[src/rtl/spi_master.sv]
// spi_master: mode-0 SPI initiator (CPOL=0, CPHA=0, active-low ssel),
// MSB first unless SPI_MASTER_LSB_FIRST_EN is defined (LSB first both ways).
// Ports: clk, rst (sync, active high); tx_data/tx_valid/tx_last/tx_ready
// byte stream in; rx_data/rx_valid received byte strobe; busy while a
// frame is in progress; sclk/mosi/miso/ssel SPI pins.
module spi_master #(
  parameter int CLK_DIV  = 4,
  parameter int CS_SETUP = 2,
  parameter int CS_HOLD  = 2
) (
  input  logic       clk,
  input  logic       rst,
  input  logic [7:0] tx_data,
  input  logic       tx_valid,
  input  logic       tx_last,
  output logic       tx_ready,
  output logic [7:0] rx_data,
  output logic       rx_valid,
  output logic       busy,
  output logic       sclk,
  output logic       mosi,
  input  logic       miso,
  output logic       ssel
);

  typedef enum logic [2:0] {
    IDLE,
    SETUP,
    SHIFT,
    NEXT,
    HOLD,
    GAP
  } state_e;

  localparam logic [7:0] DIV_LAST   = 8'(CLK_DIV - 1);
  localparam logic [7:0] SETUP_LAST = 8'(CS_SETUP - 1);
  localparam logic [7:0] HOLD_LAST  = 8'(CS_HOLD - 1);

  state_e     state_q, state_d;
  logic       ssel_q, ssel_d;
  logic       sclk_q, sclk_d;
  logic       mosi_q, mosi_d;
  logic       last_q, last_d;
  logic [7:0] tx_sh_q, tx_sh_d;
  logic [7:0] rx_sh_q, rx_sh_d;
  logic [7:0] rx_data_q, rx_data_d;
  logic       rx_valid_q, rx_valid_d;
  logic [7:0] div_cnt_q, div_cnt_d;
  logic [3:0] edge_cnt_q, edge_cnt_d;
  logic [7:0] cnt_q, cnt_d;

  logic       accept;
  logic       tx_first;
  logic       tx_next_bit;
  logic [7:0] tx_shifted;
  logic [7:0] rx_shifted;

  // Bit-order selection: tx_first is the first wire bit of a new byte,
  // tx_next_bit is the bit presented after the current one.
`ifdef SPI_MASTER_LSB_FIRST_EN
  assign tx_first    = tx_data[0];
  assign tx_next_bit = tx_sh_q[1];
  assign tx_shifted  = {1'b0, tx_sh_q[7:1]};
  assign rx_shifted  = {miso, rx_sh_q[7:1]};
`else
  assign tx_first    = tx_data[7];
  assign tx_next_bit = tx_sh_q[6];
  assign tx_shifted  = {tx_sh_q[6:0], 1'b0};
  assign rx_shifted  = {rx_sh_q[6:0], miso};
`endif

  assign tx_ready = ((state_q == IDLE) || (state_q == NEXT)) && !rst;
  assign accept   = tx_valid && tx_ready;
  assign busy     = (state_q != IDLE);
  assign sclk     = sclk_q;
  assign mosi     = mosi_q;
  assign ssel     = ssel_q;
  assign rx_data  = rx_data_q;
  assign rx_valid = rx_valid_q;

  always_comb begin
    state_d    = state_q;
    ssel_d     = ssel_q;
    sclk_d     = sclk_q;
    mosi_d     = mosi_q;
    last_d     = last_q;
    tx_sh_d    = tx_sh_q;
    rx_sh_d    = rx_sh_q;
    rx_data_d  = rx_data_q;
    rx_valid_d = 1'b0;
    div_cnt_d  = div_cnt_q;
    edge_cnt_d = edge_cnt_q;
    cnt_d      = cnt_q;
    unique case (state_q)
      IDLE: begin
        if (accept) begin
          tx_sh_d = tx_data;
          last_d  = tx_last;
          ssel_d  = 1'b0;
          mosi_d  = tx_first;
          cnt_d   = 8'd0;
          state_d = SETUP;
        end
      end
      SETUP: begin
        if (cnt_q == SETUP_LAST) begin
          cnt_d      = 8'd0;
          div_cnt_d  = 8'd0;
          edge_cnt_d = 4'd0;
          state_d    = SHIFT;
        end else begin
          cnt_d = cnt_q + 8'd1;
        end
      end
      SHIFT: begin
        if (div_cnt_q == DIV_LAST) begin
          div_cnt_d  = 8'd0;
          sclk_d     = !sclk_q;
          edge_cnt_d = edge_cnt_q + 4'd1;
          if (!sclk_q) begin
            rx_sh_d = rx_shifted;
          end else if (edge_cnt_q != 4'd15) begin
            tx_sh_d = tx_shifted;
            mosi_d  = tx_next_bit;
          end else begin
            // 16th toggle: byte complete, edge_cnt wraps to 0
            rx_data_d  = rx_sh_q;
            rx_valid_d = 1'b1;
            cnt_d      = 8'd0;
            state_d    = last_q ? HOLD : NEXT;
          end
        end else begin
          div_cnt_d = div_cnt_q + 8'd1;
        end
      end
      NEXT: begin
        if (accept) begin
          tx_sh_d    = tx_data;
          last_d     = tx_last;
          mosi_d     = tx_first;
          div_cnt_d  = 8'd0;
          edge_cnt_d = 4'd0;
          state_d    = SHIFT;
        end
      end
      HOLD: begin
        if (cnt_q == HOLD_LAST) begin
          ssel_d  = 1'b1;
          mosi_d  = 1'b0;
          cnt_d   = 8'd0;
          state_d = GAP;
        end else begin
          cnt_d = cnt_q + 8'd1;
        end
      end
      GAP: begin
        if (cnt_q == HOLD_LAST) begin
          cnt_d   = 8'd0;
          state_d = IDLE;
        end else begin
          cnt_d = cnt_q + 8'd1;
        end
      end
      default: begin
        state_d = IDLE;
      end
    endcase
  end

  always_ff @(posedge clk) begin
    if (rst) begin
      state_q    <= IDLE;
      ssel_q     <= 1'b1;
      sclk_q     <= 1'b0;
      mosi_q     <= 1'b0;
      last_q     <= 1'b0;
      tx_sh_q    <= 8'h00;
      rx_sh_q    <= 8'h00;
      rx_data_q  <= 8'h00;
      rx_valid_q <= 1'b0;
      div_cnt_q  <= 8'd0;
      edge_cnt_q <= 4'd0;
      cnt_q      <= 8'd0;
    end else begin
      state_q    <= state_d;
      ssel_q     <= ssel_d;
      sclk_q     <= sclk_d;
      mosi_q     <= mosi_d;
      last_q     <= last_d;
      tx_sh_q    <= tx_sh_d;
      rx_sh_q    <= rx_sh_d;
      rx_data_q  <= rx_data_d;
      rx_valid_q <= rx_valid_d;
      div_cnt_q  <= div_cnt_d;
      edge_cnt_q <= edge_cnt_d;
      cnt_q      <= cnt_d;
    end
  end

endmodule

[config.mk]
export PLATFORM = ihp-sg13g2
export DESIGN_NAME = spi_master
export DESIGN_NICKNAME = d
export VERILOG_FILES = /design/src/rtl/spi_master.sv
export SDC_FILE = /design/constraint.sdc
export NUM_CORES = 1
export LEC_CHECK = 0
export BUFFER_PORTS_ARGS = -buffer_cell sg13g2_buf_1
export CORE_MARGIN = 25
export CORE_UTILIZATION = 64
export DETAILED_ROUTE_END_ITERATION = 8
export PLACE_DENSITY = 0.9
export SYNTH_ARGS = -nofsm -noshare
export SYNTH_HDL_FRONTEND = slang
export SYNTH_SLANG_ARGS = --single-unit
export TNS_END_PERCENT = 20
[constraint.sdc]
create_clock -name clk -period 3.9 [get_ports clk]
set_clock_uncertainty 0.05 [all_clocks]
set_input_delay 0.585 -clock clk [delete_from_list [all_inputs] [get_ports clk]]
set_output_delay 0.585 -clock clk [all_outputs]
set_load 0.01 [all_outputs]
==> key figures, run 1 <==
Outcome
  • Status: complete, no violations

Route
  • Vias post-DR: approximately 2500
  • Metal2 Routed Length: 5.277 mm
  • Metal3 wire len: approximately 3.6 mm
  • 1st-iter DRT viols: 198
  • Final WL: 9.178 mm
  • Wire length per cell: about 22 µm
  • Routed wl Metal4: about 340 µm
  • Remaining DRCs: 0
  • Drt pass-1 iters: 4
  • Post-DRT Antenna Nets: 0
  • Vias/cell: about 6.0

Timing
  • Final Critical Period: 1655 ps
  • Share of the clock period used by the worst path: 0.4244
  • FMAX: 604.1 MHz
  • Worst Tran Pin Value: around 350 ps
  • Slew HR: 0.8599
  • RSZ-0062 raised after global routing: no
  • Final hold violation count: 0
  • Slew Viols, Final: 0
  • Final TNS setup: 0 ps
  • # setup viols final: 0
  • Max-fanout violation count: 0

Power and ir drop
  • Switching power share of the total: 0.2371
  • Final total power: 0.001209 W
  • P_sw: between 0.0002 and 0.0003 W
  • P per Cell Area: between 200 and 250 nW/µm²
  • Comb power frac: 0.189
  • Sequential power share: 0.642
  • Leak: 139.5 nW
  • Clk pwr share: 0.169
  • Max IR drop VDD: around 1.8 mV
  • Pint: 0.0009222 W

Global routing
  • First-pass GRT wire length: ~15 mm
  • GRT Util Overall: 0.06572
  • GR Overflow Total: 0
  • Initial antenna violation count: 0
  • Largest net degree at the start of global routing: 9
  • Vias in the first global route: 2551

Placed design
  • Post-DP HPWL: between 7 and 8 mm
  • Port Buffers: 26
  • Placer Congestion: 0.4899

Yosys
  • Mapped Cells: 332
  • Mapped cell area: 5220 µm²
  • Post-synthesis mux area share: 0.02781
  • Main combinational cell family by area after synthesis: simple AND/OR/NAND/NOR gates
  • Xor/xnor share of the synthesized area: 0.005562
  • Area share of and/or/nand/nor cells after synthesis: 0.2635
  • Complex-gate fraction of the synthesized area: 0.1748
  • Post-synth cell types: 35
  • Mean Syn Cell Area: 15.72 µm²
  • Flops & latches, synth: 51
  • Sequential area share after synthesis: 0.4786
  • Yosys warns: 1

Floorplan
  • Tap Cells: 0
  • Die X: ~140 µm
  • Starting Density: 0.6689
  • Die ar.: 19690 µm²
  • Core Rows: 23
  • Die height: 140.3 µm
  • Placeable Area: 7804 µm²
  • I/O Pins: 27

Final layout
  • Area Overhead vs Synth: 12.51%
  • Most frequent cells in the layout: 51 x dfrbpq_1, 51 x tiehi, 47 x a21oi_1, 44 x buf_1, 29 x nand2_1
  • Nets@finish: about 430
  • Antenna cells: 0
  • Share of cells above drive strength 1: 0.07126
  • Fillers: 372

Clock tree
  • Setup bufs post-CTS: 0
  • Max Buffers Root-to-Sink: 2
  • Resize count post-CTS: 0
  • Clock insertion delay at the later pin of the skew report: between 200 and 250 ps
  • Clock Tree Root: buf_4
  • Clock Sinks: 51
  • Clock slew at reported path FFs: around 50 ps
  • Hold_buf cts: 0
  • CTS buffer count: 9
  • H-tree levels: 3
  • TritonCTS clock tree: built

Setup path
  • Startpoint Class: flop
  • Crit-path max FO: 8
  • Crit path kind: flop to flop
  • Crit path DAT: ~1700 ps
  • Critical Path RT: 3960 ps
  • Setup crit end kind: flop

Flow run
  • Max Cap Violations: 0

Min path
  • Worst Hold Class: flop to flop
[final timing paths]
path | startpoint | to | slack [ps] | cells after the start
hold reg to reg | rx_data[1] | rx_data[1] | 250 | 2
setup / recovery | state_q[0] | div_cnt_q[7] | 2240 | 7
setup reg to reg | state_q[0] | div_cnt_q[7] | 2240 | 7
hold / removal | rx_data[1] | rx_data[1] | 250 | 2
[logic make-up (layout without fill, tap and decap cells)]
family / after synthesis / after routing
compound gates: 92 / 92
flops: 51 / 51
simple gates: 147 / 147
xor+xnor: 2 / 2
mux: 8 / 8
buf+inv: 31 / 70
other cells: 1 / 51
[registers in the layout, indices dropped and copies added (netlist names)]
signal      flops
sclk            1
rx_data         8
state_q         3
edge_cnt_q      4
rx_valid        1
mosi            1
tx_sh_q         7
cnt_q           8
ssel            1
rx_sh_q         8
div_cnt_q       8
last_q          1
[synthesized netlist by cell type, drive strengths merged]
cell | count | area share
or2 | 3 | 0.0052
nand4 | 7 | 0.015
nand3 | 13 | 0.023
nand2 | 37 | 0.057
a221oi | 2 | 0.0056
nor4 | 3 | 0.0083
nor3 | 23 | 0.043
xnor2 | 1 | 0.0028
or3 | 2 | 0.0049
inv | 12 | 0.013
tiehi | 1 | 0.0014
xor2 | 1 | 0.0028
a21o | 2 | 0.0049
and3 | 3 | 0.0073
and2 | 5 | 0.0087
dfrbpq | 51 | 0.48
nand2b | 14 | 0.024
a21oi | 56 | 0.11
buf | 19 | 0.036
nor2b | 5 | 0.0087
and4 | 5 | 0.014
o21ai | 26 | 0.045
a22oi | 6 | 0.012
nor2 | 21 | 0.030
or4 | 2 | 0.0056
nand3b | 4 | 0.0097
mux2 | 8 | 0.028
[power by group through the flow]
stage,registers (W),logic [W],clock network (W)
floorplan,0.000779,0.000180,0
global placement,0.000785,0.000219,0
detailed placement,0.000787,0.000224,0
CTS,0.000776,0.000225,0.000209
global route,0.000779,0.000256,0.000230
finish,0.000777,0.000228,0.000204
[metal layers]
| metal | vias up | share of wire | GRT usage |
|---|---|---|---|
| Metal4 | 0 | 0.037 | 0 |
| Metal2 | 1116 | 0.57 | 0.1822 |
| Metal1 | 1335 | - | - |
| Metal3 | 75 | 0.39 | 0.09153 |
| Metal5 | - | 0 | 0 |
[cell type report]
cell class | instances | area (µm²) | area share
clock buffer | 9 | 130.6 | 0.02224
clock inverter | 5 | 27.22 | 0.004634
inverter | 12 | 65.32 | 0.01112
multi-input combinational | 249 | 2462 | 0.4192
sequential | 51 | 2498 | 0.4254
tie | 51 | 370.1 | 0.06302
timing repair buffer | 44 | 319.3 | 0.05437
[worst max-delay path, cell delays in order (launching register included)]
cell	delay [ps]
dfrbpq_1	230
buf_1	150
nand2b_1	190
nor2_1	330
buf_1	250
nand4_1	140
or2_1	120
a21oi_1	60
[stage by stage]
step | instances | worst slack (ps) | cell area [µm²] | util | hold slack [ps]
global route | 421 | 2091 | 5873 | 0.7526 | 271.9
finish | 421 | 2245 | 5873 | 0.7526 | 245.8
global placement | 407 | 2220 | 5715 | 0.7324 | 231.2
CTS | 421 | 2254 | 5873 | 0.7526 | 247.4
floorplan | 382 | 2233 | 5583 | - | 219.8
detailed placement | 407 | 2148 | 5715 | 0.7324 | 234.2
Note: power is estimated with default switching activity, not from simulation.
==> run 2: changes to the inputs <==
--- a/config.mk
+++ b/config.mk
@@ -7,9 +7,9 @@
 export LEC_CHECK = 0
 export BUFFER_PORTS_ARGS = -buffer_cell sg13g2_buf_1
 export CORE_MARGIN = 25
-export CORE_UTILIZATION = 64
+export CORE_UTILIZATION = 54
 export DETAILED_ROUTE_END_ITERATION = 8
-export PLACE_DENSITY = 0.9
+export PLACE_DENSITY = 0.81
 export SYNTH_ARGS = -nofsm -noshare
 export SYNTH_HDL_FRONTEND = slang
 export SYNTH_SLANG_ARGS = --single-unit
==> constraint.sdc (replaced) <==
create_clock -name clk -period 1.5 [get_ports clk]
set_clock_uncertainty 0.05 [all_clocks]
set_input_delay 0.225 -clock clk [delete_from_list [all_inputs] [get_ports clk]]
set_output_delay 0.225 -clock clk [all_outputs]
set_load 0.01 [all_outputs]
==> key figures, run 2 (same netlist as run 1, synthesis figures left out) <==
Power and ir drop
  • P per Cell Area: approximately 530 nW/µm²
  • Leak: 225.0 nW
  • Final total power: approximately 0.0032 W
  • Max IR drop VDD: 2.859 mV

Setup path
  • Setup crit end kind: flop
  • Crit-path max FO: 8
  • Crit path kind: flop to flop
  • Critical Path RT: approximately 1600 ps
  • Crit path DAT: 1440 ps
  • Startpoint Class: flop

Route
  • Remaining DRCs: 0
  • Metal2 Routed Length: 5.202 mm
  • Highest routed layer: Metal4
  • Routed wl Metal4: 298 µm
  • Vias/cell: 5.961
  • Wire length per cell: 21.61 µm
  • Drt pass-1 iters: 4
  • Vias post-DR: 2569
  • 1st-iter DRT viols: roughly 160
  • Metal3 wire len: 3.812 mm
  • Post-DRT Antenna Nets: 0
  • Final WL: ~9.3 mm

Clock tree
  • CTS buffer count: 9
  • Clock slew at reported path FFs: 50 ps
  • Max Buffers Root-to-Sink: 2
  • Setup bufs post-CTS: 0
  • Clock Sinks: 51
  • Clock Tree Root: buf_4
  • Hold_buf cts: 0
  • H-tree levels: 3
  • TritonCTS clock tree: built
  • Clock insertion delay at the later pin of the skew report: 240 ps
  • Resize count post-CTS: 0

Global routing
  • First-pass GRT wire length: 15.65 mm
  • GRT Util Overall: 0.06128
  • Largest net degree at the start of global routing: 9
  • Vias in the first global route: 2559
  • Initial antenna violation count: 0
  • GR Overflow Total: 0

Floorplan
  • Die height: 148.3 µm
  • Die ar.: 22000 µm²
  • Tap Cells: 0
  • Starting Density: 0.5669
  • Core Rows: 25
  • Placeable Area: 9208 µm²
  • Die X: approximately 150 µm
  • I/O Pins: 27

Final layout
  • Share of cells above drive strength 1: 0.07425
  • Area Overhead vs Synth: 13.97%
  • Nets@finish: 441
  • Fillers: 477
  • Most frequent cells in the layout: 52 x buf_1, 51 x dfrbpq_1, 51 x tiehi, 47 x a21oi_1, 29 x nand2_1
  • Antenna cells: 0
  • Most common cell after layout, fill and taps aside: buf_1

Timing
  • Final hold violation count: 0
  • RSZ-0062 raised after global routing: no
  • Final Critical Period: between 1000 and 1500 ps
  • Share of the clock period used by the worst path: 0.9191
  • Slew Viols, Final: 0
  • # setup viols final: 0
  • FMAX: about 730 MHz
  • Max-fanout violation count: 0
  • Final TNS setup: 0 ps
  • Worst Tran Pin Value: 298.5 ps
  • Slew HR: 0.8810

Placed design
  • Port Buffers: 26
  • Post-DP HPWL: 7.374 mm
  • Placer Congestion: 0.5029

Outcome
  • Status: complete, no violations

Flow run
  • Max Cap Violations: 0

Min path
  • Worst Hold Class: input port to flop
run 2: cell types whose count changed in the layout (fill, tap and decap cells not counted), sizes merged:
| cell | delta |
|---|---|
| buf | +10 |
run 2: layer usage:
metal   vias up  GRT usage
Metal1     1352          -
Metal2     1142     0.1665
Metal3       75    0.08793
Metal4        0          0
Metal5        -          0
run 2: power breakdown:
group	internal, W	total [W]	switching [W]
combinational	0.000211	0.000608	0.000397
sequential	0.00196	0.00202	0.0000572
clock	0.000231	0.000534	0.000302
run 2: metrics by stage:
stage          hold WS [ps]  cells  setup slack (ps)  cell area, µm²    util
4_1_cts               102.1    431             117.5            5949  0.6461
5_1_grt               97.39    431            0.6770            5949  0.6461
3_3_place_gp          231.0    417             184.8            5792  0.6290
2_1_floorplan         219.8    382             265.7            5583       -
6_report              114.1    431             121.3            5949  0.6461
3_5_place_dp          236.6    417             134.0            5792  0.6290
run 2: layout make-up:
type,count,area [µm²],area share
Clock inverter,5,27.22,0.004575
Clock buffer,9,130.6,0.02196
Tie cell,51,370.1,0.06221
Multi-Input combinational cell,249,2462,0.4138
Sequential cell,51,2498,0.4199
Timing Repair Buffer,54,395.5,0.06648
Inverter,12,65.32,0.01098
run 2: worst paths after layout:
check / endpoint / startpoint / cells past startpoint / slack (ps)
max: rx_data[0] / edge_cnt_q[0] / 6 / 120
min: last_q / tx_last / 3 / 110
max reg2reg: rx_data[0] / edge_cnt_q[0] / 6 / 120
min reg2reg: rx_data[1] / rx_data[1] / 2 / 250
run 2: worst max-delay path, cell delays in order (launching register included):
cell,delay (ps)
dfrbpq_1,270
and3_1,170
nand3_1,220
or3_1,200
buf_1,170
nand2_1,90
a21oi_1,70
